This design was run with modified .lib files in place of the original ASAP7 PDK's. Gate delays, capacitances and power were changed (see the excerpt below), so these are not the results of the original ASAP7. The PDK's .lef, .gds and wire RC files are unchanged.

<file path="src/rtl/mse_eval_scheduler.sv">
// mse_eval_scheduler: sequences one word-length evaluation run per request.
// Optional watchdog on the collect phase is enabled with `define WDOG_EN.
module mse_eval_scheduler #(
    parameter int CFG_W       = 16,
    parameter int SEQ_LEN     = 131072,
    parameter int SETTLE_CYC  = 32,
    parameter int TIMEOUT_CYC = SEQ_LEN + 64
) (
    input  logic             clk,
    input  logic             rst,
    input  logic             req_valid,
    output logic             req_ready,
    input  logic [CFG_W-1:0] req_cfg,
    input  logic [63:0]      req_thresh,
    output logic [CFG_W-1:0] cfg_out,
    output logic             cfg_load,
    output logic             src_restart,
    output logic             col_start,
    input  logic [63:0]      col_data,
    input  logic             col_valid,
    output logic             rsp_valid,
    input  logic             rsp_ready,
    output logic [63:0]      rsp_mse,
    output logic             rsp_pass,
    output logic             rsp_timeout,
    output logic             busy
);

    typedef enum logic [2:0] {
        IDLE    = 3'd0,
        LOAD    = 3'd1,
        SETTLE  = 3'd2,
        START   = 3'd3,
        COLLECT = 3'd4,
        RESP    = 3'd5
    } state_t;

    localparam int SW = $clog2(SETTLE_CYC + 1);

    state_t        state;
    logic [SW-1:0] settle_cnt;
    logic [63:0]   thr_q;
    logic [15:0]   run_cnt;

`ifdef WDOG_EN
    localparam int WW = $clog2(TIMEOUT_CYC + 1);
    logic [WW-1:0] wdog_cnt;
    logic          timeout_q;
    assign rsp_timeout = timeout_q;
`else
    assign rsp_timeout = 1'b0;
`endif

    // Run sequencer: every output is a register updated here.
    always_ff @(posedge clk) begin
        if (rst) begin
            state       <= IDLE;
            settle_cnt  <= '0;
            thr_q       <= '0;
            run_cnt     <= '0;
            req_ready   <= 1'b0;
            cfg_out     <= '0;
            cfg_load    <= 1'b0;
            src_restart <= 1'b0;
            col_start   <= 1'b0;
            rsp_valid   <= 1'b0;
            rsp_mse     <= '0;
            rsp_pass    <= 1'b0;
            busy        <= 1'b0;
`ifdef WDOG_EN
            wdog_cnt    <= '0;
            timeout_q   <= 1'b0;
`endif
        end else begin
            cfg_load    <= 1'b0;
            src_restart <= 1'b0;
            col_start   <= 1'b0;
            unique case (state)
                IDLE: begin
                    req_ready <= 1'b1;
                    if (req_valid && req_ready) begin
                        req_ready   <= 1'b0;
                        busy        <= 1'b1;
                        cfg_out     <= req_cfg;
                        thr_q       <= req_thresh;
                        cfg_load    <= 1'b1;
                        src_restart <= 1'b1;
                        state       <= LOAD;
                    end
                end
                LOAD: begin
                    settle_cnt <= '0;
                    state      <= SETTLE;
                end
                SETTLE: begin
                    if (settle_cnt == SW'(SETTLE_CYC - 1)) begin
                        col_start <= 1'b1;
                        state     <= START;
                    end else begin
                        settle_cnt <= settle_cnt + 1'b1;
                    end
                end
                START: begin
`ifdef WDOG_EN
                    wdog_cnt <= '0;
`endif
                    state <= COLLECT;
                end
                COLLECT: begin
                    if (col_valid) begin
                        rsp_mse   <= col_data;
                        rsp_pass  <= !col_data[63] && (col_data <= thr_q);
                        rsp_valid <= 1'b1;
`ifdef WDOG_EN
                        timeout_q <= 1'b0;
`endif
                        state     <= RESP;
                    end
`ifdef WDOG_EN
                    else if (wdog_cnt == WW'(TIMEOUT_CYC - 1)) begin
                        rsp_mse   <= '0;
                        rsp_pass  <= 1'b0;
                        timeout_q <= 1'b1;
                        rsp_valid <= 1'b1;
                        state     <= RESP;
                    end else begin
                        wdog_cnt <= wdog_cnt + 1'b1;
                    end
`endif
                end
                RESP: begin
                    if (rsp_ready) begin
                        rsp_valid <= 1'b0;
                        busy      <= 1'b0;
                        req_ready <= 1'b1;
                        run_cnt   <= run_cnt + 16'd1;
                        state     <= IDLE;
                    end
                end
                default: state <= IDLE;
            endcase
        end
    end

endmodule
</file>
<file path="config.mk">
export PLATFORM = asap7
export DESIGN_NAME = mse_eval_scheduler
export DESIGN_NICKNAME = d
export VERILOG_FILES = /design/src/rtl/mse_eval_scheduler.sv
export SDC_FILE = /design/constraint.sdc
export NUM_CORES = 1
export LEC_CHECK = 0
export ABC_AREA = 1
export BUFFER_PORTS_ARGS = -buffer_cell BUFx2_ASAP7_75t_R
export CAP_MARGIN = 20
export CELL_PAD_IN_SITES_DETAIL_PLACEMENT = 2
export CELL_PAD_IN_SITES_GLOBAL_PLACEMENT = 2
export CORE_UTILIZATION = 36
export CORNER = WC
export CTS_CLUSTER_SIZE = 8
export DETAILED_ROUTE_END_ITERATION = 6
export GPL_ROUTABILITY_DRIVEN = 1
export PLACE_DENSITY = 0.94
export REMOVE_ABC_BUFFERS = 1
export SYNTH_ARGS = -nofsm -noshare
export SYNTH_HDL_FRONTEND = slang
export SYNTH_SLANG_ARGS = --single-unit
export WC_NLDM_LIB_FILES = /design/modified/asap7sc7p5t_AO_RVT_SS_nldm_211120.lib /design/modified/asap7sc7p5t_INVBUF_RVT_SS_nldm_220122.lib /design/modified/asap7sc7p5t_OA_RVT_SS_nldm_211120.lib /design/modified/asap7sc7p5t_SIMPLE_RVT_SS_nldm_211120.lib /design/modified/asap7sc7p5t_SEQ_RVT_SS_nldm_220123.lib
</file>
<file path="constraint.sdc">
# times in ps, capacitances in fF
create_clock -name clk -period 721 [get_ports clk]
set_clock_uncertainty 15 [all_clocks]
set_input_delay 144.2 -clock clk [delete_from_list [all_inputs] [get_ports clk]]
set_output_delay 144.2 -clock clk [all_outputs]
set_load 2 [all_outputs]
</file>
<file path="asap7_excerpts/config.mk">
# From asap7/config.mk (excerpt)
# A value set with ?= is a default, which the design's own settings replace.
export DONT_USE_CELLS          = *x1p*_ASAP7* *xp*_ASAP7*
export DONT_USE_CELLS          += SDF* ICG*
export MIN_ROUTING_LAYER       ?= M2
export MIN_CLK_ROUTING_LAYER   ?= M4
export MAX_ROUTING_LAYER       ?= M7
</file>
<file path="asap7_excerpts/tech.lef">
# From asap7/lef/asap7_tech_1x_201209.lef (excerpt)
LAYER M1
  TYPE ROUTING ;
  DIRECTION VERTICAL ;
  PITCH 0.036 ;
  WIDTH 0.018 ;
END M1
LAYER M2
  TYPE ROUTING ;
  DIRECTION HORIZONTAL ;
  WIDTH 0.018 ;
  PITCH 0.045 0.036 ;
END M2
LAYER M3
  TYPE ROUTING ;
  DIRECTION VERTICAL ;
  PITCH 0.036 ;
  WIDTH 0.018 ;
END M3
LAYER M4
  TYPE ROUTING ;
  DIRECTION HORIZONTAL ;
  PITCH 0.048 ;
  WIDTH 0.024 ;
END M4
LAYER M5
  TYPE ROUTING ;
  DIRECTION VERTICAL ;
  PITCH 0.048 ;
  WIDTH 0.024 ;
END M5
LAYER M6
  TYPE ROUTING ;
  DIRECTION HORIZONTAL ;
  PITCH 0.064 ;
  WIDTH 0.032 ;
END M6
LAYER M7
  TYPE ROUTING ;
  DIRECTION VERTICAL ;
  PITCH 0.064 ;
  WIDTH 0.032 ;
  TYPE ROUTING ;
  DIRECTION VERTICAL ;
END M7
# From asap7/lef/asap7sc7p5t_28_R_1x_220121a.lef (excerpt)
SITE asap7sc7p5t
  CLASS CORE ;
  SIZE 0.054 BY 0.270 ;
END asap7sc7p5t
</file>
<file path="asap7_excerpts/setRC.tcl">
# From asap7/setRC.tcl (excerpt)
# Resistance in kohm and capacitance in fF, per um of wire. Final timing uses extracted values instead.
set_layer_rc -layer M2 -resistance 4.62311E-02 -capacitance 1.84542E-01
set_layer_rc -layer M3 -resistance 3.63251E-02 -capacitance 1.53955E-01
set_layer_rc -layer M4 -resistance 2.03083E-02 -capacitance 1.89434E-01
set_layer_rc -layer M5 -resistance 1.93005E-02 -capacitance 1.71593E-01
set_layer_rc -layer M6 -resistance 1.18619E-02 -capacitance 1.76146E-01
set_layer_rc -layer M7 -resistance 1.25311E-02 -capacitance 1.47030E-01
set_wire_rc -signal -resistance 3.23151E-02 -capacitance 1.73323E-01
set_wire_rc -clock -resistance 5.13971E-02 -capacitance 1.44549E-01
</file>
<file path="asap7_excerpts/modified/cells.lib">
/* Modified .lib (not the original ASAP7 values) */
/* Excerpt of the modified library that the flow read. It holds, for a selection of cell families,
   the type with the most total area after synthesis of the first run. It also covers part of the
   worst setup path after synthesis of the first run. Delay tables are given for some arcs of that
   path, cut to the rows and columns near its slews and loads. Where several tables fit an arc's
   edges, the slowest sets its delay; tables that set no delay on this path are left out. The other
   tables are samples, cut to their first index points. All files have the units and conditions of
   the first. Everything else is left out. */
/* /design/modified/asap7sc7p5t_AO_RVT_SS_nldm_211120.lib (modified) */
library (asap7sc7p5t_AO_RVT_SS_nldm_211120) {
  delay_model : table_lookup;
  capacitive_load_unit (1,ff);
  leakage_power_unit : "1pW";
  time_unit : "1ps";
  voltage_unit : "1V";
  input_threshold_pct_fall : 50;
  input_threshold_pct_rise : 50;
  nom_voltage : 0.63;
  output_threshold_pct_fall : 50;
  output_threshold_pct_rise : 50;
  slew_lower_threshold_pct_fall : 10;
  slew_lower_threshold_pct_rise : 10;
  slew_upper_threshold_pct_fall : 90;
  slew_upper_threshold_pct_rise : 90;
  lu_table_template (delay_template_7x7_x1) {
    variable_1 : input_net_transition;
    variable_2 : total_output_net_capacitance;
  }
  cell (AO22x2_ASAP7_75t_R) {
    area : 0.1458;
    leakage_power () {
      value : 2371.27;
    }
    pin (Y) {
      direction : output;
      function : "(A1 * A2) + (B1 * B2)";
      timing () {
        related_pin : "A1";
        timing_sense : positive_unate;
        timing_type : combinational;
        cell_rise (delay_template_7x7_x1) {
          index_1 ("5, 10");
          index_2 ("1.44, 2.88");
          values ( \
            "34.6644, 41.1977", \
            "36.137, 42.6687" \
          );
        }
      }
    }
    pin (A1) {
      direction : input;
      capacitance : 0.494376;
    }
    pin (A2) {
      direction : input;
      capacitance : 0.542627;
    }
    pin (B1) {
      direction : input;
      capacitance : 0.529533;
    }
    pin (B2) {
      direction : input;
      capacitance : 0.570687;
    }
  }
}
/* /design/modified/asap7sc7p5t_INVBUF_RVT_SS_nldm_220122.lib (modified) */
library (asap7sc7p5t_INVBUF_RVT_SS_nldm_211120) {
  lu_table_template (delay_template_7x7_x1) {
    variable_1 : input_net_transition;
    variable_2 : total_output_net_capacitance;
  }
  cell (BUFx2_ASAP7_75t_R) {
    area : 0.0729;
    leakage_power () {
      value : 1829.32;
    }
    pin (Y) {
      direction : output;
      function : "A";
      timing () {
        related_pin : "A";
        timing_sense : positive_unate;
        timing_type : combinational;
        cell_rise (delay_template_7x7_x1) {
          index_1 ("5, 10");
          index_2 ("1.44, 2.88, 5.76");
          values ( \
            "14.4002, 17.5258, 23.2256", \
            "15.5195, 18.6591, 24.3002" \
          );
        }
      }
    }
    pin (A) {
      direction : input;
      capacitance : 0.450785;
    }
  }
  cell (INVx1_ASAP7_75t_R) {
    area : 0.04374;
    leakage_power () {
      value : 763.731;
    }
    pin (Y) {
      direction : output;
      function : "!A";
    }
    pin (A) {
      direction : input;
      capacitance : 0.607704;
    }
  }
  cell (INVx2_ASAP7_75t_R) {
    area : 0.05832;
    pin (Y) {
      direction : output;
      function : "!A";
      timing () {
        related_pin : "A";
        timing_sense : negative_unate;
        timing_type : combinational;
        cell_rise (delay_template_7x7_x1) {
          index_1 ("5, 10, 20");
          index_2 ("1.44, 2.88");
          values ( \
            "6.56455, 9.88973", \
            "7.76981, 11.1474", \
            "10.2453, 13.766" \
          );
        }
      }
    }
    pin (A) {
      direction : input;
      capacitance : 1.16483;
    }
  }
}
/* /design/modified/asap7sc7p5t_OA_RVT_SS_nldm_211120.lib (modified) */
library (asap7sc7p5t_OA_RVT_SS_nldm_211120) {
  lu_table_template (delay_template_7x7_x1) {
    variable_1 : input_net_transition;
    variable_2 : total_output_net_capacitance;
  }
  power_lut_template (power_template_7x7_x1) {
    variable_1 : input_transition_time;
    variable_2 : total_output_net_capacitance;
  }
  cell (OA21x2_ASAP7_75t_R) {
    area : 0.10206;
    leakage_power () {
      value : 2595.51;
    }
    pin (Y) {
      direction : output;
      function : "(A1 * B) + (A2 * B)";
      timing () {
        related_pin : "A1";
        timing_sense : positive_unate;
        timing_type : combinational;
        cell_rise (delay_template_7x7_x1) {
          index_1 ("5, 10, 20");
          index_2 ("1.44, 2.88, 5.76");
          values ( \
            "29.2914, 34.9195, 44.7428", \
            "30.7765, 36.4124, 46.2389", \
            "34.1253, 39.7343, 49.5683" \
          );
        }
      }
      internal_power () {
        related_pin : "B";
        when : "(!A1 * A2)";
        rise_power (power_template_7x7_x1) {
          index_1 ("5, 10");
          index_2 ("1.44, 2.88, 5.76");
          values ( \
            "0.181703, 0.189685, 0.197122", \
            "0.179161, 0.186862, 0.194427" \
          );
        }
      }
    }
    pin (A1) {
      direction : input;
      capacitance : 0.559175;
    }
    pin (A2) {
      direction : input;
      capacitance : 0.591787;
    }
    pin (B) {
      direction : input;
      capacitance : 0.579453;
    }
  }
}
/* /design/modified/asap7sc7p5t_SIMPLE_RVT_SS_nldm_211120.lib (modified) */
library (asap7sc7p5t_SIMPLE_RVT_SS_nldm_211120) {
  lu_table_template (delay_template_7x7_x1) {
    variable_1 : input_net_transition;
    variable_2 : total_output_net_capacitance;
  }
  power_lut_template (power_template_7x7_x1) {
    variable_1 : input_transition_time;
    variable_2 : total_output_net_capacitance;
  }
  cell (AND3x1_ASAP7_75t_R) {
    area : 0.08748;
    leakage_power () {
      value : 1990.3;
    }
    pin (Y) {
      direction : output;
      function : "(A * B * C)";
      timing () {
        related_pin : "A";
        timing_sense : positive_unate;
        timing_type : combinational;
        cell_rise (delay_template_7x7_x1) {
          index_1 ("5, 10, 20");
          index_2 ("0.72, 1.44");
          values ( \
            "23.9486, 28.3052", \
            "24.8526, 29.1835", \
            "26.9248, 31.2684" \
          );
        }
      }
    }
    pin (A) {
      direction : input;
      capacitance : 0.499288;
    }
    pin (B) {
      direction : input;
      capacitance : 0.465131;
    }
    pin (C) {
      direction : input;
      capacitance : 0.464412;
    }
  }
  cell (MAJx2_ASAP7_75t_R) {
    area : 0.13122;
    leakage_power () {
      value : 2744.46;
    }
    pin (Y) {
      direction : output;
      function : "(A * B) + (A * C) + (B * C)";
      timing () {
        related_pin : "A";
        timing_sense : positive_unate;
        timing_type : combinational;
        cell_rise (delay_template_7x7_x1) {
          index_1 ("5, 10, 20");
          index_2 ("1.44, 2.88");
          values ( \
            "21.2457, 25.1917", \
            "22.2677, 26.2027", \
            "24.4098, 28.3361" \
          );
        }
      }
    }
    pin (A) {
      direction : input;
      capacitance : 0.472498;
    }
    pin (B) {
      direction : input;
      capacitance : 0.889296;
    }
    pin (C) {
      direction : input;
      capacitance : 0.750228;
    }
  }
  cell (NAND2x1_ASAP7_75t_R) {
    area : 0.08748;
    leakage_power () {
      value : 1489.05;
    }
    pin (Y) {
      direction : output;
      function : "(!A) + (!B)";
      timing () {
        related_pin : "A";
        timing_sense : negative_unate;
        timing_type : combinational;
        cell_fall (delay_template_7x7_x1) {
          index_1 ("5, 10, 20");
          index_2 ("0.72, 1.44");
          values ( \
            "6.44924, 8.43355", \
            "7.45996, 9.46033", \
            "9.10327, 11.2259" \
          );
        }
      }
      timing () {
        related_pin : "B";
        timing_sense : negative_unate;
        timing_type : combinational;
        cell_fall (delay_template_7x7_x1) {
          index_1 ("10, 20, 40");
          index_2 ("0.72, 1.44");
          values ( \
            "6.63146, 8.62773", \
            "8.46443, 10.7391", \
            "10.9258, 14.0494" \
          );
        }
      }
      internal_power () {
        related_pin : "B";
        rise_power (power_template_7x7_x1) {
          index_1 ("5, 10, 20");
          index_2 ("0.72, 1.44");
          values ( \
            "0.161027, 0.166064", \
            "0.154414, 0.160721", \
            "0.149278, 0.15268" \
          );
        }
      }
    }
    pin (A) {
      direction : input;
      capacitance : 0.850907;
    }
    pin (B) {
      direction : input;
      capacitance : 0.850488;
    }
  }
  cell (NAND2x2_ASAP7_75t_R) {
    area : 0.1458;
    pin (Y) {
      direction : output;
      function : "(!A) + (!B)";
      timing () {
        related_pin : "B";
        timing_sense : negative_unate;
        timing_type : combinational;
        cell_rise (delay_template_7x7_x1) {
          index_1 ("10, 20");
          index_2 ("1.44, 2.88, 5.76");
          values ( \
            "8.82434, 11.8965, 17.7113", \
            "10.978, 13.9475, 19.8993" \
          );
        }
      }
    }
    pin (A) {
      direction : input;
      capacitance : 1.64792;
    }
    pin (B) {
      direction : input;
      capacitance : 1.75807;
    }
  }
  cell (NAND3x2_ASAP7_75t_R) {
    area : 0.2916;
    pin (Y) {
      direction : output;
      function : "(!A) + (!B) + (!C)";
      timing () {
        related_pin : "A";
        timing_sense : negative_unate;
        timing_type : combinational;
        cell_rise (delay_template_7x7_x1) {
          index_1 ("20, 40, 80, 160");
          index_2 ("1.44, 2.88");
          values ( \
            "12.2598, 15.4017", \
            "16.0511, 19.7738", \
            "21.3712, 26.3405", \
            "29.0139, 35.5463" \
          );
        }
      }
    }
    pin (A) {
      direction : input;
      capacitance : 2.26986;
    }
    pin (B) {
      direction : input;
      capacitance : 2.21653;
    }
    pin (C) {
      direction : input;
      capacitance : 2.02977;
    }
  }
  cell (NOR2x1_ASAP7_75t_R) {
    area : 0.08748;
    leakage_power () {
      value : 1595.99;
    }
    pin (Y) {
      direction : output;
      function : "(!A * !B)";
    }
    pin (A) {
      direction : input;
      capacitance : 0.930803;
    }
    pin (B) {
      direction : input;
      capacitance : 0.946097;
    }
  }
  cell (NOR2x2_ASAP7_75t_R) {
    area : 0.1458;
    pin (Y) {
      direction : output;
      function : "(!A * !B)";
      timing () {
        related_pin : "B";
        timing_sense : negative_unate;
        timing_type : combinational;
        cell_fall (delay_template_7x7_x1) {
          index_1 ("10, 20, 40");
          index_2 ("1.44, 2.88");
          values ( \
            "8.52831, 11.1758", \
            "11.0837, 13.7913", \
            "14.7424, 18.4533" \
          );
        }
      }
    }
    pin (A) {
      direction : input;
      capacitance : 1.79203;
    }
    pin (B) {
      direction : input;
      capacitance : 1.90795;
    }
  }
  cell (OR2x2_ASAP7_75t_R) {
    area : 0.08748;
    leakage_power () {
      value : 1612.38;
    }
    pin (Y) {
      direction : output;
      function : "(A) + (B)";
      timing () {
        related_pin : "A";
        timing_sense : positive_unate;
        timing_type : combinational;
        cell_rise (delay_template_7x7_x1) {
          index_1 ("5, 10, 20");
          index_2 ("1.44, 2.88, 5.76");
          values ( \
            "24.3843, 29.3443, 38.3215", \
            "26.1446, 31.0999, 40.1053", \
            "29.4798, 34.4224, 43.4062" \
          );
        }
      }
    }
    pin (A) {
      direction : input;
      capacitance : 0.397349;
    }
    pin (B) {
      direction : input;
      capacitance : 0.40893;
    }
  }
  cell (TIELOx1_ASAP7_75t_R) {
    area : 0.04374;
    leakage_power () {
      value : 1.53731;
    }
    pin (L) {
      direction : output;
      function : "0";
    }
  }
  cell (XOR2x1_ASAP7_75t_R) {
    area : 0.17496;
    leakage_power () {
      value : 2844.68;
    }
    pin (Y) {
      direction : output;
      function : "(A * !B) + (!A * B)";
      timing () {
        related_pin : "A";
        timing_sense : positive_unate;
        timing_type : combinational;
        when : "!B";
        cell_fall (delay_template_7x7_x1) {
          index_1 ("5, 10");
          index_2 ("0.72, 1.44, 2.88, 5.76");
          values ( \
            "35.8081, 38.9745, 44.2118, 52.9196", \
            "37.0996, 40.288, 45.5047, 54.3064" \
          );
        }
      }
    }
    pin (A) {
      direction : input;
      capacitance : 1.54834;
    }
    pin (B) {
      direction : input;
      capacitance : 1.5568;
    }
  }
}
/* /design/modified/asap7sc7p5t_SEQ_RVT_SS_nldm_220123.lib (modified) */
library (asap7sc7p5t_SEQ_RVT_SS_nldm_220123) {
  lu_table_template (delay_template_7x7) {
    variable_1 : input_net_transition;
    variable_2 : total_output_net_capacitance;
  }
  power_lut_template (passive_power_template_7x1) {
    variable_1 : input_transition_time;
  }
  cell (DFFHQNx1_ASAP7_75t_R) {
    area : 0.2916;
    leakage_power () {
      value : 4533.47;
    }
    pin (QN) {
      direction : output;
      function : "IQN";
      timing () {
        related_pin : "CLK";
        timing_sense : non_unate;
        timing_type : rising_edge;
        cell_rise (delay_template_7x7) {
          index_1 ("5, 10");
          index_2 ("0.72, 1.44");
          values ( \
            "70.9603, 78.8307", \
            "72.8215, 80.6866" \
          );
        }
      }
    }
    pin (CLK) {
      direction : input;
      capacitance : 0.451104;
      internal_power () {
        when : "(!D * !QN)";
        fall_power (passive_power_template_7x1) {
          index_1 ("5, 10, 20");
          values ( \
            "0.681466, 0.67829, 0.672104" \
          );
        }
      }
    }
    pin (D) {
      direction : input;
      capacitance : 0.529973;
    }
    ff (IQN,IQNN) {
      clocked_on : "CLK";
      next_state : "!D";
    }
  }
}
</file>
Results with the modified .lib:
# == Word-level counts from Yosys, hierarchy flattened ==
# Cells that the tools add are included.
# totals
ff_bits,159
input_bits,149
# op_classes
addsub,1
magnitude_cmp,1
n_eq_ne,11
mux,17
bitwise_logic,2
reduce_logical,16
# op_table
operator,n
$le 64x64->1,1
$pmux 3 s6,1
$mux 3,4
$pmux 6 s2,1
$ne 2x2->1 const B,5
$reduce_and 2->1,4
$mux 1,7
$add 6x1->6 const B,1
$eq 3x2->1 const B,2
$eq 3x3->1 const B,2
$eq 6x5->1 const B,1
$mux 6,1
$pmux 1 s2,3
$reduce_and 3->1,2
$reduce_bool 2->1,3
$reduce_and 4->1,1
$reduce_or 2->1,2
$eq 3x1->1 const B,1
$logic_not 3->1,1
$logic_and 1x1->1,2
$not 1->1,2
$logic_not 1->1,1

# == Depth between registers and ports, before layout ==
# Gate-level depths: netlist of the first run.
# depth
depth_word,3
depth_mapped,19

# == Least setup slack after synthesis of the first run ==
# No wires, ideal clock.
# synth_timing
path_kind,in2reg
startpoint,in col_data[30]
endpoint,reg rsp_pass
setup_ps,26.8
arrival_time_ps,327.2
setup_slack_ps,352.0
cell_stages,16
path_cell_list,XOR2x1 -> NAND3x2 -> NOR2x2 -> NAND2x2 -> INVx2 -> NAND2x1 -> NAND2x1 -> INVx2 -> NAND2x1 -> NAND2x1 -> NAND2x1 -> NAND2x1 -> NAND2x1 -> NAND2x1 -> NAND2x1 -> INVx2
# synth_between
elab_chain_cells,2
# synth_rtl
item,line_no,text
from (decl),19,"input logic [63:0] col_data,"
$le 64x64->1,112,rsp_pass <= !col_data[63] && (col_data <= thr_q);
$logic_and 1x1->1,112,
to (signal assigned),112,
to (decl),24,"output logic rsp_pass,"
# Every way passes these cells.
# A chain may end at the register's enable or synchronous reset.

# == Worst setup path in the final report of the first run ==
# layout_timing
startpoint,reg state[2]
endpoint,reg thr_q[54]
# layout_between
elab_chain_cells,2
# layout_rtl
item,line_no,text
from (decl),40,state_t state;
from (signal assigned),57,state <= IDLE;
from (signal assigned),88,state <= LOAD;
from (signal assigned),93,state <= SETTLE;
$logic_not 3->1,78,unique case (state)
$reduce_and 2->1 (no source line),--,
to (signal assigned),85,thr_q <= req_thresh;
to (decl),42,logic [63:0] thr_q;
# Every way passes these cells.

# == Cells and area after synthesis of the first run, for the excerpt's cell types ==
# synth_cell_usage
cell_type,n,total_area_um2
DFFHQNx1,159,46.364
NAND2x1,161,14.084
OA21x2,128,13.064
AO22x2,79,11.518
INVx1,210,9.185
NOR2x1,62,5.424
BUFx2,38,2.770
XOR2x1,11,1.925
MAJx2,11,1.443
NAND2x2,8,1.166
OR2x2,11,0.962
AND3x1,10,0.875
NAND3x2,3,0.875
NOR2x2,5,0.729
INVx2,11,0.642
TIELOx1,1,0.044
other types (17),75,9.244
total,983,120.314

# == Slew, load and delay along the worst setup path after synthesis of the first run ==
# No wires, ideal clock.
# synth_path_start
path_kind,in2reg
port_arrival_ps,144.2
# synth_arcs
cell_type,pins,edge_in_out,input_transition_ps,fanout,load_fF,cell_delay_ps
XOR2x1,A to Y,fall to fall,0.0,1,2.27,40.7
NAND3x2,A to Y,fall to rise,41.3,2,2.85,19.9
NOR2x2,B to Y,rise to fall,25.0,2,2.61,14.4
NAND2x2,B to Y,fall to rise,15.7,2,2.11,11.4
INVx2,A to Y,rise to fall,15.7,1,0.82,6.8
NAND2x1,A to Y,fall to rise,5.9,1,0.85,10.1
NAND2x1,A to Y,rise to fall,14.0,1,1.16,9.4
INVx2,A to Y,fall to rise,9.9,1,0.85,6.4
NAND2x1,A to Y,rise to fall,6.6,1,0.85,7.1
NAND2x1,B to Y,fall to rise,8.7,1,0.85,8.9
NAND2x1,B to Y,rise to fall,14.3,1,0.85,7.8
NAND2x1,B to Y,fall to rise,8.6,1,0.85,8.9
NAND2x1,B to Y,rise to fall,14.0,1,0.85,7.7
NAND2x1,B to Y,fall to rise,8.6,1,0.85,8.9
NAND2x1,B to Y,rise to fall,14.0,1,1.16,8.7
INVx2,A to Y,fall to rise,10.2,1,0.53,5.7
# synth_path_end
arrival_time_ps,327.1
required_ps,679.2
setup_slack_ps,352.0

Results with the modified .lib:
==> results.json, run 1 <==
{
  "outcome": "finished, violations left",
  "violations": "slew limit",
  "crit_path_max_fanout": 81,
  "routabilityCongestion": 0.547,
  "num-fill-cells": 2158,
  "m2Wirelength_um": 1080,
  "clk_pin_slew_worst_paths_ps": 14,
  "slew_viol_final": 15,
  "ys_ff_latch": 159,
  "ys_warn_count": 1,
  "rsz0062_at_grt": "false",
  "grt_overflow_total": 0,
  "synthAdderAreaFrac_pct": 1.20,
  "fp.dieW_um": 20.3,
  "grt_pass1_wl_um": 4650,
  "netlist_top_cells_area": "DFFHQNx1 39%, NAND2x1 12%, OA21x2 11%",
  "multi_input_area_um2": 61.1,
  "hold_class": "reg2reg",
  "drive_above_1_share_pct": 45.1,
  "crit_arrival_ps": 512,
  "clock_sinks": 159,
  "synth_top_area_share_pct": 38.5,
  "synthToLayoutAreaGrowth_pct": 19.9,
  "cts-resized-gates": 0,
  "cts_tree": "done",
  "synth-simple-area-share_pct": 23.6,
  "io_buffers": 235,
  "syn_inst": 983,
  "wl_m3_um": 1490,
  "postCtsHoldBufs": 0,
  "layout_commonest_cell": "BUFx2",
  "vias_per_cell": 6.40,
  "fin_setup_tns_ps": 0,
  "synthXorXnorAreaFrac_pct": 2.13,
  "hold_violations": 0,
  "crit_type": "reg2reg",
  "layout.cells.non_filler": 1350,
  "io_pins": 237,
  "synth_area_um2": 120,
  "vias": 8645,
  "maxCapViolations": 0,
  "final_cell_mix": "235 x BUFx2, 208 x INVx1, 161 x NAND2x1",
  "wl_per_cell_um": 2.23,
  "ys_seq_area_share_pct": 38.5,
  "grt_max_degree": 82,
  "ant_nets": 0,
  "drt-pass1-iter-count": 4,
  "cts_buffers": 17,
  "synth.distinct_cells": 33,
  "drc": 0,
  "cts_root_buf": "BUFx4",
  "p_leak_nw": 2140,
  "period_share_pct": 67.1,
  "first_global_vias": 9317,
  "setup_viol": 0,
  "cp.required_ps": 750,
  "dieArea_um2": 411,
  "start_util_pct": 36.4,
  "avgSynthCellArea_um2": 0.122,
  "slew_headroom_pct": -2.10,
  "yosysTopAreaCell": "DFFHQNx1",
  "worstSkewPairLatency_ps": 68,
  "p_per_area_nw_per_um2": 5250,
  "synth_comb_area_leader": "compound AO/OA/AOI/OAI gates",
  "grtUsageTotal_pct": 9.05,
  "cts_setup_buffers": 0,
  "nNetsFinal": 1353,
  "htree_num_levels": 4,
  "finalCriticalPeriod_ps": 484,
  "hpwl_um": 2290,
  "core_area_um2": 330,
  "placed_cells": 1319,
  "die_y_um": 20.3,
  "routed_wl_um": 3010,
  "max-vdd-ir-drop_mv": 1.45,
  "drt_iter0_drc": 95,
  "synth_compound_gate_area_share_pct": 23.9,
  "n_antenna_cell": 0,
  "fmax_mhz": 2070,
  "dr_wl_m4_um": 271,
  "rows": 67,
  "layout.area.seq_um2": 46.4,
  "worstMarginPinSlew_ps": 327,
  "clockBufferDepth": 2,
  "worstSetupEndpointType": "flip-flop",
  "cp-start-kind": "flip-flop"
}
-- flip-flops by register name (all words and copies together), names as in the netlist --
name,count
rsp_mse,64
thr_q,64
cfg_out,16
settle_cnt,6
state,3
busy,1
col_start,1
req_ready,1
rsp_pass,1
rsp_valid,1
src_restart,1
-- power by group --
group | switching, W | internal (W) | total, W
Sequential | 0.0000177 | 0.000375 | 0.000393
Clock | 0.0000885 | 0.0000903 | 0.000179
Combinational | 0.0000898 | 0.0000929 | 0.000184
-- worst paths after layout --
path,from,end,slack (ps),cells after the start
worst max-delay path,state[2],thr_q[54],237,6
worst min-delay path,settle_cnt[5],settle_cnt[5],76,2
worst max register to register,state[2],thr_q[54],237,6
worst min register to register,settle_cnt[5],settle_cnt[5],76,2
-- cell usage after synthesis (all sizes together) --
cell,count
AND2,7
XOR2,15
NAND3,10
OR2,11
OAI21,5
OA22,1
AO22,80
AOI21,11
OAI22,1
NAND2,169
AND4,1
OR3,4
AND3,11
MAJ,11
NOR3,10
OA211,3
INV,221
AO21,17
DFFHQN,159
BUF,40
NOR2,67
TIELO,1
OA21,128
-- worst max-delay path, cell delays in order, from the launching register on --
cell	delay (ps)
DFFHQNx1	114
NAND2x1	26
NOR2x1	20
AND3x1	42
AND2x2	27
BUFx3	45
AO22x2	79
-- kinds of logic (layout without fill, tap and decap cells) --
family                   after synthesis  count (layout)
AND/OR/NAND/NOR                      290             290
buffers and inverters                261             494
AO/OA/AOI/OAI                        246             246
flip-flops                           159             159
XOR/XNOR                              15              15
adder cells (fa/ha/maj)               11              11
other                                  1               1
-- per-stage QoR --
step	total power, W	setup WS (ps)	instance area (um2)	hold WS [ps]	util [%]
3_5_place_dp	0.000584	261	139	75.8	42.1
5_1_grt	0.000775	243	144	76.7	43.7
2_1_floorplan	0.000541	114	117	69.4	-
4_1_cts	0.000760	264	144	77.1	43.7
3_3_place_gp	0.000579	266	139	72.6	42.1
6_report	0.000757	237	144	76.3	43.7
-- area by class of cell --
cell class,count,area share [%]
inverter,221,6.83
sequential,159,32.1
tie,1,0.0303
tap,134,2.71
clock buffer,17,2.34
timing repair buffer,242,12.3
multi-input combinational,562,42.4
clock inverter,14,1.21
-- routing by layer --
metal	global-route usage, %	up-vias
M7	0	-
M6	0	0
M5	3.16	2
M4	4.52	157
M3	19.6	366
M2	16.8	4619
M1	-	3501
Note: power is estimated with default switching activity, not from simulation.
==> inputs of run 2 (changes only) <==
CORE_UTILIZATION = 31   (was 36)
PLACE_DENSITY = 0.87   (was 0.94)
clock period = 440 ps   (was 721 ps; I/O delays follow)
Results with the modified .lib:
==> run 2 against run 1 <==
  * The flow now finishes without violations
  * Non-clock buffer count is 8 higher
  * Die area is 14% higher
  * Sequential share of layout area is 0.16 points lower
  * Sequential cell count stayed put
  * Critical path type unchanged
  * Critical endpoint is now cfg_out[11]
==> results.json, run 2 (synthesized netlist as in run 1, its figures left out) <==
{
  "outcome": "complete, no violations",
  "setup_viol": 0,
  "reg2reg_to": "cfg_out[11]",
  "worstPathCellList": "NAND2x1 > NOR2x1 > AND3x1 > NOR2x1 > BUFx6f > AO22x2",
  "slew_viol_final": 0,
  "p_leak_nw": 2170,
  "worstMarginPinSlew_ps": 111,
  "holdWs_ps": 23.7,
  "start_util_pct": 31.5,
  "worstSetupEndpointType": "flip-flop",
  "dieArea_um2": 471,
  "htree_num_levels": 4,
  "cts_root_buf": "BUFx4",
  "grtUsageTotal_pct": 7.85,
  "top_regs": "rsp_mse (64), thr_q (64), cfg_out (16)",
  "fp.dieW_um": 21.7,
  "cpMaxStageDelayCell": "DFFHQNx1",
  "setup_ws_ps": 69.3,
  "worstSkewPairLatency_ps": 68,
  "drive_above_1_share_pct": 45.4,
  "die_y_um": 21.7,
  "cp.required_ps": 469,
  "finalCriticalPeriod_ps": 371,
  "io_buffers": 235,
  "maxCapViolations": 0,
  "clk_pin_slew_worst_paths_ps": 13,
  "first_global_vias": 9117,
  "final_cell_mix": "237 x BUFx2, 208 x INVx1, 161 x NAND2x1",
  "clock_sinks": 159,
  "max-vdd-ir-drop_mv": 2.41,
  "holdPathStages": 2,
  "hpwl_um": 2330,
  "ant_nets": 0,
  "num-fill-cells": 2316,
  "clockBufferDepth": 2,
  "crit_type": "reg2reg",
  "place_ws_ps": 69.9,
  "worst-path-stages": 6,
  "slowest_delay_ps": 107,
  "cts_setup_buffers": 0,
  "worstReg2RegStart": "state[2]",
  "period_share_pct": 84.2,
  "crit_arrival_ps": 400,
  "layout_commonest_cell": "BUFx2",
  "drt_iter0_drc": 80,
  "rsz0062_at_grt": "false",
  "min-delay-start": "rst",
  "cts_tree": "done",
  "hold_violations": 0,
  "drc": 0,
  "cp-start-kind": "flip-flop",
  "slew_headroom_pct": 65.4,
  "r2r_cells": 6,
  "power_w": 0.00123,
  "vias_per_cell": 6.28,
  "whs_endpoint": "col_start",
  "crit_path_max_fanout": 43,
  "nNetsFinal": 1361,
  "crit_top_cell": "NOR2x1",
  "n_antenna_cell": 0,
  "vias": 8580,
  "io_pins": 237,
  "layout.cells.non_filler": 1367,
  "synthToLayoutAreaGrowth_pct": 20.5,
  "ff2ff_setup_slack_ps": 69,
  "grt_max_degree": 72,
  "placed_cells": 1337,
  "path_buf_inv": 1,
  "grt_pass1_wl_um": 4650,
  "grt_overflow_total": 0,
  "cp_top_family": "simple AND/OR/NAND/NOR gates",
  "cts-resized-gates": 0,
  "fmax_mhz": 2700,
  "routed_wl_um": 3010,
  "p_per_area_nw_per_um2": 8480,
  "fin_setup_tns_ps": 0,
  "hold_class": "in2reg",
  "cts_buffers": 17,
  "core_area_um2": 382,
  "rows": 72,
  "postCtsHoldBufs": 0,
  "routabilityCongestion": 0.532,
  "drt-pass1-iter-count": 4,
  "wl_per_cell_um": 2.20
}
==> run 2: changes by cell type in the layout (fill, tap and decap cells not counted) <==
cell          previous run  this run
INVx8                    1         0
INVx2                   15        16
INVx4                    4         1
BUFx2                  235       237
BUFx4f                   0         2
BUFx3                    6         8
BUFx6f                   1         7
CKINVDCx5p33             2         0
==> run 2: layer usage <==
metal	global-route usage [%]	wire (um)
M2	16.6	1230
M3	15.1	1350
M4	3.61	249
M5	3.22	168
M6	0	0
M7	0	0
==> run 2: layout make-up <==
class	instances	area, um2	area share [%]
Tie cell	1	0.0437	0.0302
Clock buffer	21	3.75	2.58
Sequential cell	159	46.4	32.0
Clock inverter	9	0.758	0.523
Timing Repair Buffer	250	18.9	13.0
Multi-Input combinational cell	562	61.1	42.2
Tap cell	144	4.20	2.90
Inverter	221	9.86	6.80
==> run 2: how the worst max path moves through the flow <==
stage	startpoint	slack (ps)	endpoint
after floorplan	state[0]	-165	rsp_mse[63]
after global placement	state[1]	76	cfg_out[9]
after detailed placement	state[2]	70	cfg_out[2]
after CTS	state[2]	70	cfg_out[1]
after global routing	state[2]	54	cfg_out[1]
final	state[2]	69	cfg_out[11]
==> run 2: report_power, final <==
part	total (W)	switching (W)	internal, W	leakage, nW
Clock	0.000285	0.000132	0.000153	85.9
Combinational	0.000301	0.000146	0.000154	1500
Sequential	0.000644	0.0000279	0.000615	585
==> run 2: stage by stage <==
step	utilization, %	instance area [um2]
finish	37.9	145
global route	37.9	145
CTS	37.9	145
detailed placement	36.8	140
global placement	36.8	140
floorplan	-	117
